$ cat config.mk
export PLATFORM = ihp-sg13g2
export DESIGN_NAME = button_sequencer
export DESIGN_NICKNAME = d
export VERILOG_FILES = /design/src/rtl/button_sequencer.sv
export SDC_FILE = /design/constraint.sdc
export NUM_CORES = 1
export LEC_CHECK = 0
export BUFFER_PORTS_ARGS = -buffer_cell sg13g2_buf_2
export CORE_MARGIN = 22
export CORE_UTILIZATION = 35
export CTS_CLUSTER_DIAMETER = 80
export CTS_CLUSTER_SIZE = 4
export DETAILED_ROUTE_END_ITERATION = 10
export HOLD_SLACK_MARGIN = 0.12
export SYNTH_ARGS = -nofsm -noshare
export SYNTH_HDL_FRONTEND = slang
export SYNTH_SLANG_ARGS = --single-unit
$ cat constraint.sdc
create_clock -name clk -period 1.05 [get_ports clk]
set_input_delay 0.21 -clock clk [delete_from_list [all_inputs] [get_ports clk]]
set_output_delay 0.21 -clock clk [all_outputs]
set_load 0.02 [all_outputs]
$ cat src/rtl/button_sequencer.sv
`timescale 1ns/1ps
`default_nettype none
// =============================================================================
// Module   : button_sequencer
// Purpose  : Turns three synchronised active-low buttons into one-cycle,
//            mutually exclusive timer control strobes. The strobes are
//            start/stop, reset, increment-minute and increment-second.
// Revision : 1.0 - initial release
// =============================================================================
module button_sequencer #(
    parameter logic [15:0] long_press_count = 16'd2000,
    parameter logic [15:0] repeat_delay     = 16'd500,
    parameter logic [15:0] repeat_period    = 16'd100
) (
    input  logic clk,
    input  logic reset,
    input  logic button_startstop_n,
    input  logic button_min_n,
    input  logic button_sec_n,
    output logic ctrl_startstop,
    output logic ctrl_reset,
    output logic ctrl_incmin,
    output logic ctrl_incsec
);

    typedef enum logic [1:0] {
        SS_IDLE = 2'd0,
        SS_HELD = 2'd1,
        SS_LONG = 2'd2
    } ss_state_t;

    typedef enum logic [1:0] {
        INC_IDLE   = 2'd0,
        INC_DELAY  = 2'd1,
        INC_REPEAT = 2'd2
    } inc_state_t;

    // Request / pending / strobe vectors share one bit layout, highest priority first.
    localparam int unsigned c_BIT_RESET = 3;
    localparam int unsigned c_BIT_SS    = 2;
    localparam int unsigned c_BIT_MIN   = 1;
    localparam int unsigned c_BIT_SEC   = 0;

    function automatic logic [15:0] sat_inc(input logic [15:0] v);
        return (v == 16'hFFFF) ? v : v + 16'd1;
    endfunction

    // Button levels: [2] startstop, [1] min, [0] sec; 1 = released.
    logic [2:0]  btn_q;
    logic [2:0]  btn_prev_q;
    logic [2:0]  press_w;

    ss_state_t   ss_state_q;
    ss_state_t   ss_state_d;
    logic [15:0] ss_cnt_q;
    logic [15:0] ss_cnt_d;
    logic        ss_req_w;
    logic        rst_req_w;

    logic [1:0]  inc_req_w;
    logic [3:0]  req_w;
    logic [3:0]  pend_q;
    logic [3:0]  pend_all_w;
    logic [3:0]  pend_d;
    logic [3:0]  grant_w;
    logic [3:0]  strobe_q;

    assign press_w = btn_prev_q & ~btn_q;

    // -------------------------------------------------------------------------
    // Start/stop: short press toggles the timer, long press resets it.
    // -------------------------------------------------------------------------
    always_comb begin
        ss_state_d = ss_state_q;
        ss_cnt_d   = ss_cnt_q;
        ss_req_w   = 1'b0;
        rst_req_w  = 1'b0;
        case (ss_state_q)
            SS_IDLE: begin
                if (press_w[2]) begin
                    ss_state_d = SS_HELD;
                    // The press cycle itself is the first held cycle.
                    ss_cnt_d   = 16'd1;
                end
            end
            SS_HELD: begin
                if (btn_q[2]) begin
                    ss_req_w   = 1'b1;
                    ss_state_d = SS_IDLE;
                    ss_cnt_d   = 16'd0;
                end else if (ss_cnt_q >= long_press_count) begin
                    rst_req_w  = 1'b1;
                    ss_state_d = SS_LONG;
                    ss_cnt_d   = sat_inc(ss_cnt_q);
                end else begin
                    ss_cnt_d   = sat_inc(ss_cnt_q);
                end
            end
            SS_LONG: begin
                if (btn_q[2]) begin
                    ss_state_d = SS_IDLE;
                    ss_cnt_d   = 16'd0;
                end else begin
                    ss_cnt_d   = sat_inc(ss_cnt_q);
                end
            end
            default: begin
                ss_state_d = SS_IDLE;
                ss_cnt_d   = 16'd0;
            end
        endcase
    end

    // -------------------------------------------------------------------------
    // Increment buttons: one pulse on press, then auto-repeat while held.
    // -------------------------------------------------------------------------
    genvar gi;
    generate
        for (gi = 0; gi < 2; gi++) begin : g_inc
            inc_state_t  state_q;
            inc_state_t  state_d;
            logic [15:0] cnt_q;
            logic [15:0] cnt_d;
            logic        req;

            always_comb begin
                state_d = state_q;
                cnt_d   = cnt_q;
                req     = 1'b0;
                case (state_q)
                    INC_IDLE: begin
                        if (press_w[gi]) begin
                            req     = 1'b1;
                            state_d = INC_DELAY;
                            cnt_d   = 16'd1;
                        end
                    end
                    INC_DELAY: begin
                        if (btn_q[gi]) begin
                            state_d = INC_IDLE;
                            cnt_d   = 16'd0;
                        end else if (cnt_q >= repeat_delay) begin
                            req     = 1'b1;
                            state_d = INC_REPEAT;
                            cnt_d   = 16'd1;
                        end else begin
                            cnt_d   = sat_inc(cnt_q);
                        end
                    end
                    INC_REPEAT: begin
                        if (btn_q[gi]) begin
                            state_d = INC_IDLE;
                            cnt_d   = 16'd0;
                        end else if (cnt_q >= repeat_period) begin
                            req     = 1'b1;
                            cnt_d   = 16'd1;
                        end else begin
                            cnt_d   = sat_inc(cnt_q);
                        end
                    end
                    default: begin
                        state_d = INC_IDLE;
                        cnt_d   = 16'd0;
                    end
                endcase
            end

            always_ff @(posedge clk or negedge reset) begin
                if (!reset) begin
                    state_q <= INC_IDLE;
                    cnt_q   <= 16'd0;
                end else begin
                    state_q <= state_d;
                    cnt_q   <= cnt_d;
                end
            end

            assign inc_req_w[gi] = req;
        end
    endgenerate

    // -------------------------------------------------------------------------
    // Arbitration: requests posted this cycle are eligible for grant at once,
    // which gives one cycle from request to strobe.
    // -------------------------------------------------------------------------
    assign req_w      = {rst_req_w, ss_req_w, inc_req_w[1], inc_req_w[0]};
    assign pend_all_w = pend_q | req_w;

    always_comb begin
        grant_w = 4'b0000;
        if (pend_all_w[c_BIT_RESET]) begin
            grant_w[c_BIT_RESET] = 1'b1;
        end else if (pend_all_w[c_BIT_SS]) begin
            grant_w[c_BIT_SS] = 1'b1;
        end else if (pend_all_w[c_BIT_MIN]) begin
            grant_w[c_BIT_MIN] = 1'b1;
        end else if (pend_all_w[c_BIT_SEC]) begin
            grant_w[c_BIT_SEC] = 1'b1;
        end
    end

    assign pend_d = pend_all_w & ~grant_w;

    always_ff @(posedge clk or negedge reset) begin
        if (!reset) begin
            btn_q      <= 3'b111;
            btn_prev_q <= 3'b111;
            ss_state_q <= SS_IDLE;
            ss_cnt_q   <= 16'd0;
            pend_q     <= 4'b0000;
            strobe_q   <= 4'b0000;
        end else begin
            btn_q      <= {button_startstop_n, button_min_n, button_sec_n};
            btn_prev_q <= btn_q;
            ss_state_q <= ss_state_d;
            ss_cnt_q   <= ss_cnt_d;
            pend_q     <= pend_d;
            strobe_q   <= grant_w;
        end
    end

    assign ctrl_reset     = strobe_q[c_BIT_RESET];
    assign ctrl_startstop = strobe_q[c_BIT_SS];
    assign ctrl_incmin    = strobe_q[c_BIT_MIN];
    assign ctrl_incsec    = strobe_q[c_BIT_SEC];

endmodule
`default_nettype wire

# Yosys cells after proc, flatten, opt, wreduce, memory -nomap -nowiden
# Index checks and enable logic that the tools add are counted.
dict set report op_classes {
  add_sub_neg 3
  n_mul 0
  n_div 0
  magnitude_cmp 5
  eq_ne 19
  shifts 0
  mux 57
  bitwise 5
  n_reduce_logical 8
}
# op count
set ops {}
lappend ops {{$mux W16} 15}
lappend ops {{$pmux W16 S3} 2}
lappend ops {{$add A16 B1 Y16 const B} 3}
lappend ops {{$eq A16 B16 Y1 const B} 3}
lappend ops {{$ge A16 B7 Y1 const B} 2}
lappend ops {{$ge A16 B9 Y1 const B} 2}
lappend ops {{$pmux W16 S2} 1}
lappend ops {{$mux W2} 13}
lappend ops {{$mux W1} 20}
lappend ops {{$pmux W2 S3} 3}
lappend ops {{$ge A16 B11 Y1 const B} 1}
lappend ops {{$ne A2 B2 Y1 const B} 6}
lappend ops {{$ne A3 B3 Y1 const B} 4}
lappend ops {{$reduce_and A3 Y1} 3}
lappend ops {{$eq A2 B1 Y1 const B} 3}
lappend ops {{$eq A2 B2 Y1 const B} 3}
lappend ops {{$logic_not A2 Y1} 3}
lappend ops {{$pmux W1 S3} 2}
lappend ops {{$and A4 B4 Y4} 1}
lappend ops {{$not A4 Y4} 1}
lappend ops {{$or A4 B4 Y4} 1}
lappend ops {{$and A3 B3 Y3} 1}
lappend ops {{$mux W3} 1}
lappend ops {{$not A3 Y3} 1}
lappend ops {{other kinds (2)} 2}
dict set report totals {
  regBits 68
  latchBits 0
  mem_bits_rw 0
  mem_bits_ro 0
  input_bits 5
  wordCells 107
  memories 0
}

# Logic depth before layout (Yosys ltp)
# Gate-level depths: netlist (run 1).
dict set report depth {
  depth_word 11
  ltp_mapped 7
  depth_no_buf 5
}

# Least setup slack after synthesis (run 1)
# No wires, ideal clock.
dict set report synth_path {
  path_type {reg-to-reg}
  start {register ss_cnt_q[1]}
  end {register ss_cnt_q[13]}
  setup_time_ns 0.122
  t_arrival_ns 0.933
  t_required_ns 0.928
  path_slack_ns -0.006
  path_stages_with_launch 7
  path_buffers 1
  cell_sequence {dfrbpq_1 and3_1 nand4_1 buf_2 nor3_2 mux2_1 nor2b_1}
}
dict set report synth_via {
  elab_chain_cells 4
  elab_cells_between_ends 7
  classes_between {add/sub (1); eq/ne (2); mux (3); reduce/logical (1)}
}
# element line_no
set synth_lines {}
lappend synth_lines {{start, declared} 55} ;# logic [15:0] ss_cnt_q;
lappend synth_lines {{start signal, assigned} 216} ;# ss_cnt_q <= ss_cnt_d;
lappend synth_lines {{$add A16 B1 Y16} 45} ;# return (v == 16'hFFFF) ? v : v + 16'd1;
lappend synth_lines {{$mux W16} 45}
lappend synth_lines {{$mux W16} 87} ;# if (btn_q[2]) begin
lappend synth_lines {{$pmux W16 S2} 78} ;# case (ss_state_q)
# Parallel ways exist; a longest one is shown, timed or not. The select of a mux whose other input is x is not followed.
# A chain may end at the register's enable or synchronous reset.

# Final worst setup path (run 1)
dict set report layout_path {
  start {register ss_cnt_q[13]}
  end {register ss_cnt_q[8]}
}
dict set report layout_via {
  elab_chain_cells 3
}
# element line_no
set layout_lines {}
lappend layout_lines {{$eq A16 B16 Y1} 45}
lappend layout_lines {{$ne A3 B3 Y1 (no source line)} --}
lappend layout_lines {{$reduce_and A2 Y1 (no source line)} --}
# Every way passes these cells.

==> impl_metrics.env, run 1 <==
export IMPL_synth_cells=299
export IMPL_fin_crit_ns=1.08
export IMPL_drtIter0Drc=105
export IMPL_cts_clk_slew_worst_paths_ns=0.05
export IMPL_nNetsFinal=419
export IMPL_cts_tree="done"
export IMPL_hold_class="in -> async"
export IMPL_fp_dieW_um=162
export IMPL_layout_commonest_cell="buf_1"
export IMPL_grt_pass1_vias=2359
export IMPL_status="finished with violations"
export IMPL_drv_fanout=0
export IMPL_routedWlPerCell_um=20.2
export IMPL_die_h_um=162
export IMPL_postSynthAreaPerCell_sq_um=16.4
export IMPL_cap_violations=0
export IMPL_endpoint_kind="flop"
export IMPL_finalMaxSlewViolations=0
export IMPL_finalHoldViolations=0
export IMPL_route_detailed_drc=0
export IMPL_rr_worst_depth=6
export IMPL_start_util_pct=35.4
export IMPL_antenna_found_initial=0
export IMPL_worstMarginPinSlew_ns=0.210
export IMPL_crit_fanout=6
export IMPL_rsz0062_at_grt="yes"
export IMPL_seqCellArea_sq_um=2610
export IMPL_n_antenna_cell=0
export IMPL_cp_start_kind="flop"
export IMPL_grt_use_total_pct=4.39
export IMPL_cellLeakagePower_nw=511
export IMPL_fill_cells=836
export IMPL_vias_per_cell=5.88
export IMPL_worstSetupPathType="reg -> reg"
export IMPL_max_freq_mhz=926
export IMPL_setup_violations_final=8
export IMPL_hpwl_um=5950
export IMPL_clock_skew_ns=0.00510
export IMPL_fin_ws_ns=-0.0303
export IMPL_ys_seq_elements=53
export IMPL_peakVddDrop_uv=9880
export IMPL_cts_root_buf="buf_4"
export IMPL_clockBufferDepth=2
export IMPL_violations="negative setup slack"
export IMPL_grt_max_degree=9
export IMPL_globalplace_congestion=0.467
export IMPL_total_power_mw=4.00
export IMPL_place_ws_ns=-0.0423
export IMPL_relSlewSlack_pct=91.6
export IMPL_critPathArrivalTime_ns=1.19
export IMPL_mostFrequentLayoutCells="buf_1, dfrbpq_1, nor2_1, buf_2, inv_1"
export IMPL_syn2layout_area_growth_pct=25.2
export IMPL_dpl_cell_count=371
export IMPL_antenna_left=0
export IMPL_synth_cell_types=29
export IMPL_ctsHtreeMaxLevel=3
export IMPL_nWellTaps=0
export IMPL_crit_required_ns=1.16
export IMPL_power_density_nw_per_um2=652
export IMPL_clkLatencyLatePin_ns=0.23
export IMPL_drt_pre_antenna_iters=4
export IMPL_io_pins=9
export IMPL_syn_nets=304
export IMPL_grt_remaining_overflow=0
export IMPL_cts_made_buffers=9
export IMPL_grt_pass1_wl_um=13600
export IMPL_netlist_area_sq_um=4900
export IMPL_multi_input_area_sq_um=2260
export IMPL_io_buffers=8
export IMPL_ys_warnings_count=1
export IMPL_coreArea_sq_um=13800
export IMPL_synth_seq_area_share_pct=53.0
export IMPL_dieArea_sq_um=26400
export IMPL_routed_wl_um=8380
export IMPL_final_cells=415
export IMPL_final_layout_size_suffix_gt1_share_pct=18.8
export IMPL_via_count=2440
export IMPL_period_share_pct=103
export IMPL_rows=31
export IMPL_clock_sinks=53
-- what timing repair did --
| action | CTS | global route |
|---|---|---|
| gates cloned | 0 | 0 |
| setup buffers | 13 | 19 |
| gates resized for setup | 13 | 35 |
| hold buffers | 3 | 0 |
| setup endpoints to repair | 24 | 36 |
| hold endpoints to repair | 3 | 0 |
| pin swaps | 19 | 35 |
-- layer usage --
layer | up-vias | routed length [um] | track usage (%)
Metal4 | 0 | 228 | 0
Metal1 | 1319 | - | -
Metal5 | - | 0 | 0
Metal2 | 1083 | 4780 | 11.5
Metal3 | 38 | 3370 | 6.62
-- sequential cells by signal, indices dropped and copies added (netlist names) --
register,count
g_inc.cnt_q,18
ss_cnt_q,16
btn_prev_q,3
ss_state_q,2
strobe_q,4
pend_q,3
btn_q,3
g_inc.state_q,4
-- final cells by class --
| class | instances | area share [%] |
|---|---|---|
| Clock buffer | 9 | 2.13 |
| Clock inverter | 3 | 0.266 |
| Inverter | 22 | 1.95 |
| Multi-Input combinational cell | 216 | 36.8 |
| Sequential cell | 53 | 42.6 |
| Timing Repair Buffer | 112 | 16.3 |
-- worst max-delay path, cell delays in order (launching register included) --
cell      delay, ns
dfrbpq_2       0.20
and4_1         0.17
and4_2         0.26
buf_8          0.11
nor4_2         0.04
xnor2_1        0.10
nor2_1         0.08
-- kinds of logic (layout without fill, tap and decap cells) --
logic type      count (synthesis)  in the layout  share of synthesized area [%]
compound gates                 46             46                           9.32
xor+xnor                       15             15                           4.44
buf+inv                        30            146                           3.74
flops                          53             53                           53.0
mux                             2              2                          0.740
simple gates                  153            153                           28.8
-- synth_stat cells --
cell | instances | area share (%)
dfrbpq_1 | 53 | 53
nor2_1 | 38 | 5.6
inv_1 | 22 | 2.4
nand2_1 | 22 | 3.3
o21ai_1 | 20 | 3.7
nand3_1 | 17 | 3.1
a21oi_1 | 15 | 2.8
nand4_1 | 13 | 2.9
nor3_1 | 12 | 2.2
nor2b_1 | 9 | 1.7
nor4_1 | 9 | 2.0
xnor2_1 | 8 | 2.4
xor2_1 | 7 | 2.1
and4_1 | 6 | 1.8
nand2b_1 | 6 | 1.1
nand3b_1 | 6 | 1.6
a21o_1 | 5 | 1.3
buf_1 | 5 | 0.74
and3_1 | 4 | 1.0
a221oi_1 | 3 | 0.89
a22oi_1 | 3 | 0.66
buf_2 | 3 | 0.56
or2_1 | 3 | 0.56
and2_1 | 2 | 0.37
and3_2 | 2 | 0.52
mux2_1 | 2 | 0.74
or3_1 | 2 | 0.52
nor2_2 | 1 | 0.22
nor3_2 | 1 | 0.33
-- stage by stage --
stage | utilization [%] | TNS, ns | cell area, sq um | hold WS, ns
after CTS | 42.0 | -0.0481 | 5820 | 0.207
after detailed placement | 39.5 | -0.409 | 5470 | 0.220
after floorplan | - | 0 | 4900 | 0.222
after global placement | 39.5 | -0.0805 | 5470 | 0.213
after global routing | 44.3 | -1.75 | 6140 | 0.199
final | 44.3 | -0.0731 | 6140 | 0.212
-- report_power, final --
part           internal [mW]  switching (mW)
logic                  0.166           0.212
registers               2.84          0.0397
clock network          0.325           0.424
-- final timing paths --
| check | end | start | slack [ns] |
|---|---|---|---|
| worst max-delay path | ss_cnt_q[8]$_DFFE_PN0P_ | ss_cnt_q[13]$_DFFE_PN0P_ | -0.03 |
| worst min-delay path | ss_cnt_q[4]$_DFFE_PN0P_ | reset | 0.21 |
| worst max register to register | ss_cnt_q[8]$_DFFE_PN0P_ | ss_cnt_q[13]$_DFFE_PN0P_ | -0.03 |
| worst min register to register | btn_prev_q[2]$_DFF_PN1_ | btn_q[2]$_DFF_PN1_ | 0.23 |
| max in group asynchronous | g_inc[0].cnt_q[4]$_DFFE_PN0P_ | reset | 0.48 |
| min in group clk | btn_prev_q[2]$_DFF_PN1_ | btn_q[2]$_DFF_PN1_ | 0.23 |
Note: power is estimated with default switching activity, not from simulation.
==> inputs of run 2 (changes only) <==
--- a/config.mk
+++ b/config.mk
@@ -5,6 +5,7 @@
 export SDC_FILE = /design/constraint.sdc
 export NUM_CORES = 1
 export LEC_CHECK = 0
+export ABC_AREA = 1
 export BUFFER_PORTS_ARGS = -buffer_cell sg13g2_buf_2
 export CORE_MARGIN = 22
 export CORE_UTILIZATION = 35
==> run 2 against run 1 <==
Final cell count decreased by 0.24%. The flow still finishes with violations (negative setup slack). Combinational power increased by 100%. Sequential power increased by 5%. Worst setup slack got worse by 0.049 ns. Sequential cell count unchanged. Clock power increased by 8.0%. Cell area decreased by 3.6%. Critical endpoint is now ss_cnt_q[11]$_DFFE_PN0P_. Critical path depth increased by 3. Largest power group unchanged. Register-to-register slack got worse by 0.05 ns. Sequential share of layout area increased by 1.6 points. Via count decreased by 12%. Global-route usage decreased by 0.64 points.
==> impl_metrics.env, run 2 <==
export IMPL_seqCellArea_sq_um=2610
export IMPL_hpwl_um=5100
export IMPL_grt_remaining_overflow=0
export IMPL_placed_cell_area_sq_um=5410
export IMPL_whs_path_depth=0
export IMPL_postSynthAreaPerCell_sq_um=14.9
export IMPL_final_layout_size_suffix_gt1_share_pct=27.3
export IMPL_dr_wl_metal4_um=68
export IMPL_io_buffers=8
export IMPL_via_count=2152
export IMPL_synth_cells=325
export IMPL_syn2layout_area_growth_pct=21.9
export IMPL_peakVddDrop_uv=16200
export IMPL_rows=30
export IMPL_fill_cells=825
export IMPL_max_freq_mhz=886
export IMPL_drv_fanout=0
export IMPL_grt_pass1_wl_um=11500
export IMPL_status="finished with violations"
export IMPL_finalInstanceArea_sq_um=5910
export IMPL_clock_sinks=53
export IMPL_cap_violations=0
export IMPL_clkLatencyLatePin_ns=0.24
export IMPL_crit_chain="nand2_2, nor2_2, buf_1, nand3_1, nor2_1, nand2_1, xnor2_1, nand2_1, nand2_2"
export IMPL_dieArea_sq_um=26200
export IMPL_whs_ns=0.214
export IMPL_largest_reg_flops=18
export IMPL_nNetsFinal=414
export IMPL_cts_tree="done"
export IMPL_power_density_nw_per_um2=775
export IMPL_start_util_pct=36.4
export IMPL_die_h_um=162
export IMPL_clockBufferDepth=2
export IMPL_critPathBufInv=1
export IMPL_synth_most_common_cell="dfrbpq_1"
export IMPL_violations="negative setup slack"
export IMPL_worstMarginPinSlew_ns=0.235
export IMPL_io_pins=9
export IMPL_crit_reg2reg_launch="ss_cnt_q[0]$_DFFE_PN0P_"
export IMPL_top_register="g_inc.cnt_q"
export IMPL_layout_commonest_cell="buf_1"
export IMPL_fin_ws_ns=-0.0789
export IMPL_wl_metal2_um=3790
export IMPL_multi_input_area_sq_um=2120
export IMPL_finalMaxSlewViolations=0
export IMPL_syn_nets=330
export IMPL_setup_violations_final=14
export IMPL_rsz0062_at_grt="yes"
export IMPL_cts_root_buf="buf_4"
export IMPL_drtIter0Drc=68
export IMPL_grt_pass1_vias=2216
export IMPL_ctsHtreeMaxLevel=3
export IMPL_cp_start_kind="flop"
export IMPL_relSlewSlack_pct=90.6
export IMPL_worstHoldStart="btn_q[0]$_DFF_PN1_"
export IMPL_critical_path_top_delay_family="simple AND/OR/NAND/NOR gates"
export IMPL_r2r_end="ss_cnt_q[11]$_DFFE_PN0P_"
export IMPL_synth_cell_types=23
export IMPL_reg_top3="g_inc.cnt_q: 18 flops, ss_cnt_q: 16 flops"
export IMPL_hold_class="reg -> reg"
export IMPL_synth_seq_area_share_pct=53.5
export IMPL_endpoint_kind="flop"
export IMPL_synth_commonest_cells="dfrbpq_1, inv_1, nand2_1"
export IMPL_mostFrequentLayoutCells="buf_1, inv_1, dfrbpq_1, nand2_2, nor2_1"
export IMPL_wl_metal3_um=3170
export IMPL_routed_wl_um=7030
export IMPL_coreArea_sq_um=13300
export IMPL_total_power_mw=4.58
export IMPL_synth_ff_type="dfrbpq_1"
export IMPL_antenna_left=0
export IMPL_routed_top_layer="Metal4"
export IMPL_cellLeakagePower_nw=491
export IMPL_cp_depth=9
export IMPL_fp_dieW_um=162
export IMPL_slowest_delay_ns=0.20
export IMPL_period_share_pct=108
export IMPL_vias_per_cell=5.20
export IMPL_grt_use_total_pct=3.75
export IMPL_worstSetupPathType="reg -> reg"
export IMPL_rr_worst_depth=9
export IMPL_clock_skew_ns=0.00820
export IMPL_route_detailed_drc=0
export IMPL_critPathArrivalTime_ns=1.26
export IMPL_antenna_found_initial=0
export IMPL_ys_warnings_count=1
export IMPL_cts_made_buffers=9
export IMPL_grt_max_degree=9
export IMPL_finalHoldViolations=0
export IMPL_ys_seq_elements=53
export IMPL_crit_required_ns=1.18
export IMPL_hold_end="btn_prev_q[0]$_DFF_PN1_"
export IMPL_netlist_area_sq_um=4850
export IMPL_globalplace_congestion=0.472
export IMPL_slowest_stage="dfrbpq_2"
export IMPL_yosys_area_top_type="dfrbpq_1"
export IMPL_fin_crit_ns=1.13
export IMPL_rrSetupSlack_ns=-0.08
export IMPL_yosysTopAreaCellShare_pct=53.5
export IMPL_cts_clk_slew_worst_paths_ns=0.05
export IMPL_n_antenna_cell=0
export IMPL_drt_pre_antenna_iters=4
export IMPL_nWellTaps=0
export IMPL_crit_fanout=3
export IMPL_synth_area_leaders="dfrbpq_1, nand2_1, nor2_1"
export IMPL_routedWlPerCell_um=17.0
run 2: cell types whose count changed after synthesis, sizes merged, moves of 5 or more:
cell / delta
nor4: -8
o21ai: -11
inv: +29
a21o: -5
buf: -6
nand2: +52
nand3b: -6
nand4: -11
and4: -6
nor2: +10
nor3: +17
run 2: stage by stage:
step | std cells | setup slack, ns | util (%) | setup TNS [ns]
2_1_floorplan | 325 | -0.0110 | - | -0.0929
3_3_place_gp | 385 | -0.0327 | 40.5 | -0.145
3_5_place_dp | 385 | -0.0326 | 40.5 | -0.116
4_1_cts | 406 | -0.0316 | 42.6 | -0.365
5_1_grt | 414 | -0.170 | 44.3 | -2.80
6_report | 414 | -0.0789 | 44.3 | -0.470
run 2: kinds of logic (layout without fill, tap and decap cells):
logic type / after synthesis / count (layout) / synth area share [%]
simple gates: 187 / 187 / 32.9
flops: 53 / 53 / 53.5
buf+inv: 53 / 142 / 6.36
compound gates: 21 / 21 / 3.96
xor+xnor: 11 / 11 / 3.29
run 2: layout make-up:
type	count	share of cell area, %
multi-input cells	219	35.9
flip-flops and latches	53	44.2
inverters	51	4.85
clock buffers	13	2.70
clock inverters	3	0.276
repair buffers	75	12.1
run 2: power by group:
group / internal (mW) / switching (mW)
clock: 0.367 / 0.442
combinational: 0.336 / 0.425
sequential: 2.95 / 0.0580
run 2: per-layer routing:
layer   vias to the layer above  global-route usage, %
Metal5                        -                      0
Metal4                        0                      0
Metal3                       11                   6.72
Metal2                      913                   8.46
Metal1                     1228                      -
run 2: worst max path at each step:
stage,from,to,slack [ns]
after floorplan,ss_cnt_q[1]$_DFFE_PN0P_,ss_cnt_q[0]$_DFFE_PN0P_,-0.01
after global placement,ss_state_q[0]$_DFFE_PN0P_,ss_cnt_q[12]$_DFFE_PN0P_,-0.03
after detailed placement,ss_state_q[0]$_DFFE_PN0P_,ss_cnt_q[12]$_DFFE_PN0P_,-0.03
after CTS,ss_cnt_q[1]$_DFFE_PN0P_,ss_cnt_q[0]$_DFFE_PN0P_,-0.03
after global routing,ss_state_q[0]$_DFFE_PN0P_,ss_cnt_q[8]$_DFFE_PN0P_,-0.17
final,ss_cnt_q[0]$_DFFE_PN0P_,ss_cnt_q[11]$_DFFE_PN0P_,-0.08
run 2: repair_timing:
action	CTS	global route
setup buffers	2	9
setup endpoints to repair	20	41
pin swaps	3	12
hold buffers	3	0
gates resized for setup	8	43
hold endpoints to repair	3	0
==> inputs of run 3 (changes only) <==
--- a/config.mk
+++ b/config.mk
@@ -5,7 +5,6 @@
 export SDC_FILE = /design/constraint.sdc
 export NUM_CORES = 1
 export LEC_CHECK = 0
-export ABC_AREA = 1
 export BUFFER_PORTS_ARGS = -buffer_cell sg13g2_buf_2
 export CORE_MARGIN = 22
 export CORE_UTILIZATION = 35
==> constraint.sdc (replaced) <==
create_clock -name clk -period 1.05 [get_ports clk]
set_input_delay 0.0525 -clock clk [delete_from_list [all_inputs] [get_ports clk]]
set_output_delay 0.0525 -clock clk [all_outputs]
set_load 0.02 [all_outputs]
==> run 3 against run 2 <==
The flow still finishes with violations (negative setup slack). Clock-buffer cell count fell by 4. Worst setup slack got worse by 0.032 ns. Clock power is 8.1% lower. Sequential power is 4% lower. Wire length grew 27%. Core utilization grew 0.93 points. Critical endpoint is now pend_q[0]$_DFF_PN0_. Largest power group unchanged. Highest routed layer unchanged.
==> impl_metrics.env, run 3 (same netlist as run 1, synthesis figures left out) <==
export IMPL_status="finished with violations"
export IMPL_violations="negative setup slack"
export IMPL_mostFrequentLayoutCells="buf_1, dfrbpq_1, nor2_1, inv_1, buf_2"
export IMPL_cts_tree="done"
export IMPL_endpoint_kind="flop"
export IMPL_routed_top_layer="Metal4"
export IMPL_fin_crit_ns=1.16
export IMPL_placed_cell_area_sq_um=5500
export IMPL_fill_cells=839
export IMPL_worstHoldStart="btn_q[2]$_DFF_PN1_"
export IMPL_routed_wl_um=8910
export IMPL_nWellTaps=0
export IMPL_grt_pass1_vias=2470
export IMPL_critPathArrivalTime_ns=1.26
export IMPL_max_freq_mhz=862
export IMPL_via_count=2500
export IMPL_cp_start_kind="flop"
export IMPL_hpwl_um=6110
export IMPL_finalHoldViolations=0
export IMPL_slowest_delay_ns=0.20
export IMPL_syn2layout_area_growth_pct=27.8
export IMPL_io_buffers=8
export IMPL_final_layout_size_suffix_gt1_share_pct=19.4
export IMPL_hold_end="btn_prev_q[2]$_DFF_PN1_"
export IMPL_die_h_um=162
export IMPL_nNetsFinal=432
export IMPL_rrSetupSlack_ns=-0.11
export IMPL_cts_clk_slew_worst_paths_ns=0.05
export IMPL_period_share_pct=111
export IMPL_cellLeakagePower_nw=502
export IMPL_reg_top3="g_inc.cnt_q: 18 flops, ss_cnt_q: 16 flops"
export IMPL_drtIter0Drc=108
export IMPL_relSlewSlack_pct=89.6
export IMPL_ctsHtreeMaxLevel=3
export IMPL_whs_ns=0.237
export IMPL_dr_wl_metal4_um=163
export IMPL_coreArea_sq_um=13800
export IMPL_antenna_left=0
export IMPL_grt_max_degree=9
export IMPL_rsz0062_at_grt="yes"
export IMPL_clockBufferDepth=2
export IMPL_finalInstanceArea_sq_um=6260
export IMPL_wl_metal2_um=5250
export IMPL_route_detailed_drc=0
export IMPL_rows=31
export IMPL_grt_remaining_overflow=0
export IMPL_worstSetupPathType="reg -> reg"
export IMPL_globalplace_congestion=0.469
export IMPL_place_ws_ns=-0.0754
export IMPL_antenna_found_initial=0
export IMPL_critical_path_top_delay_family="compound AO/OA/AOI/OAI gates"
export IMPL_r2r_end="pend_q[0]$_DFF_PN0_"
export IMPL_setup_violations_final=21
export IMPL_whs_path_depth=0
export IMPL_start_util_pct=35.4
export IMPL_n_antenna_cell=0
export IMPL_drt_pre_antenna_iters=4
export IMPL_hold_class="reg -> reg"
export IMPL_top_register="g_inc.cnt_q"
export IMPL_finalMaxSlewViolations=0
export IMPL_total_power_mw=4.00
export IMPL_crit_reg2reg_launch="g_inc[1].cnt_q[6]$_DFFE_PN0P_"
export IMPL_fin_ws_ns=-0.111
export IMPL_grt_use_total_pct=4.57
export IMPL_worstMarginPinSlew_ns=0.260
export IMPL_clock_sinks=53
export IMPL_fp_dieW_um=162
export IMPL_rr_worst_depth=7
export IMPL_dieArea_sq_um=26400
export IMPL_crit_required_ns=1.15
export IMPL_clock_skew_ns=0.00414
export IMPL_cts_made_buffers=9
export IMPL_cts_root_buf="buf_4"
export IMPL_totalNegativeSetupSlack_ns=-0.805
export IMPL_crit_chain="nand4_1, or2_1, o21ai_1, a221oi_1, buf_2, buf_1, a22oi_1"
export IMPL_power_density_nw_per_um2=639
export IMPL_drv_fanout=0
export IMPL_crit_fanout=3
export IMPL_largest_reg_flops=18
export IMPL_io_pins=9
export IMPL_critPathBufInv=2
export IMPL_peakVddDrop_uv=5510
export IMPL_grt_pass1_wl_um=14100
export IMPL_routedWlPerCell_um=20.8
export IMPL_clkLatencyLatePin_ns=0.24
export IMPL_layout_commonest_cell="buf_1"
export IMPL_wl_metal3_um=3490
export IMPL_cap_violations=0
export IMPL_slowest_stage="dfrbpq_2"
export IMPL_vias_per_cell=5.84
-- run 3: changes by cell type in the layout (fill, tap and decap cells not counted), moves of 11 or more --
cell / previous run / this run
nand4_1: 2 / 13
buf_1: 53 / 89
nand2_2: 39 / 2
nand2_1: 35 / 20
inv_1: 51 / 25
nor3_1: 21 / 7
o21ai_1: 9 / 20
-- run 3: what timing repair did --
action | in CTS | in global routing
endpoints found under the hold margin | 7 | 0
endpoints found under the setup margin | 27 | 39
pin swaps | 21 | 36
hold buffers | 4 | 0
resized for setup | 21 | 28
setup buffers | 22 | 21
-- run 3: per-layer routing --
metal	vias to the layer above	GRT usage, %
Metal1	1350	-
Metal2	1113	11.9
Metal3	37	6.95
Metal4	0	0
Metal5	-	0
-- run 3: power by group --
part           switching [mW]  internal [mW]
Combinational           0.216          0.168
Clock                   0.419          0.324
Sequential             0.0384           2.84
-- run 3: worst max-delay path by stage --
| stage | start | endpoint | slack (ns) | cells after the start |
|---|---|---|---|---|
| 6_report | g_inc[1].cnt_q[6]$_DFFE_PN0P_ | pend_q[0]$_DFF_PN0_ | -0.11 | 7 |
| 5_1_grt | g_inc[1].cnt_q[6]$_DFFE_PN0P_ | pend_q[0]$_DFF_PN0_ | -0.18 | 7 |
| 4_1_cts | g_inc[1].cnt_q[7]$_DFFE_PN0P_ | pend_q[0]$_DFF_PN0_ | -0.05 | 7 |
| 3_5_place_dp | g_inc[1].cnt_q[4]$_DFFE_PN0P_ | strobe_q[1]$_DFF_PN0_ | -0.08 | 6 |
| 3_3_place_gp | g_inc[1].cnt_q[4]$_DFFE_PN0P_ | strobe_q[1]$_DFF_PN0_ | -0.04 | 6 |
| 2_1_floorplan | g_inc[1].cnt_q[2]$_DFFE_PN0P_ | strobe_q[0]$_DFF_PN0_ | 0.01 | 6 |
-- run 3: stage by stage --
step	util, %	std cells
global route	45.3	428
CTS	43.4	411
detailed placement	39.7	373
floorplan	-	299
global placement	39.7	373
finish	45.3	428
-- run 3: layout make-up --
cell class                 instances  area, sq um  share of cell area (%)
clock buffer                       9          131                    2.09
clock inverter                     3         16.3                   0.261
inverter                          22          120                    1.91
multi-input combinational        216         2280                    36.4
sequential                        53         2620                    41.8
timing repair buffer             125         1100                    17.5
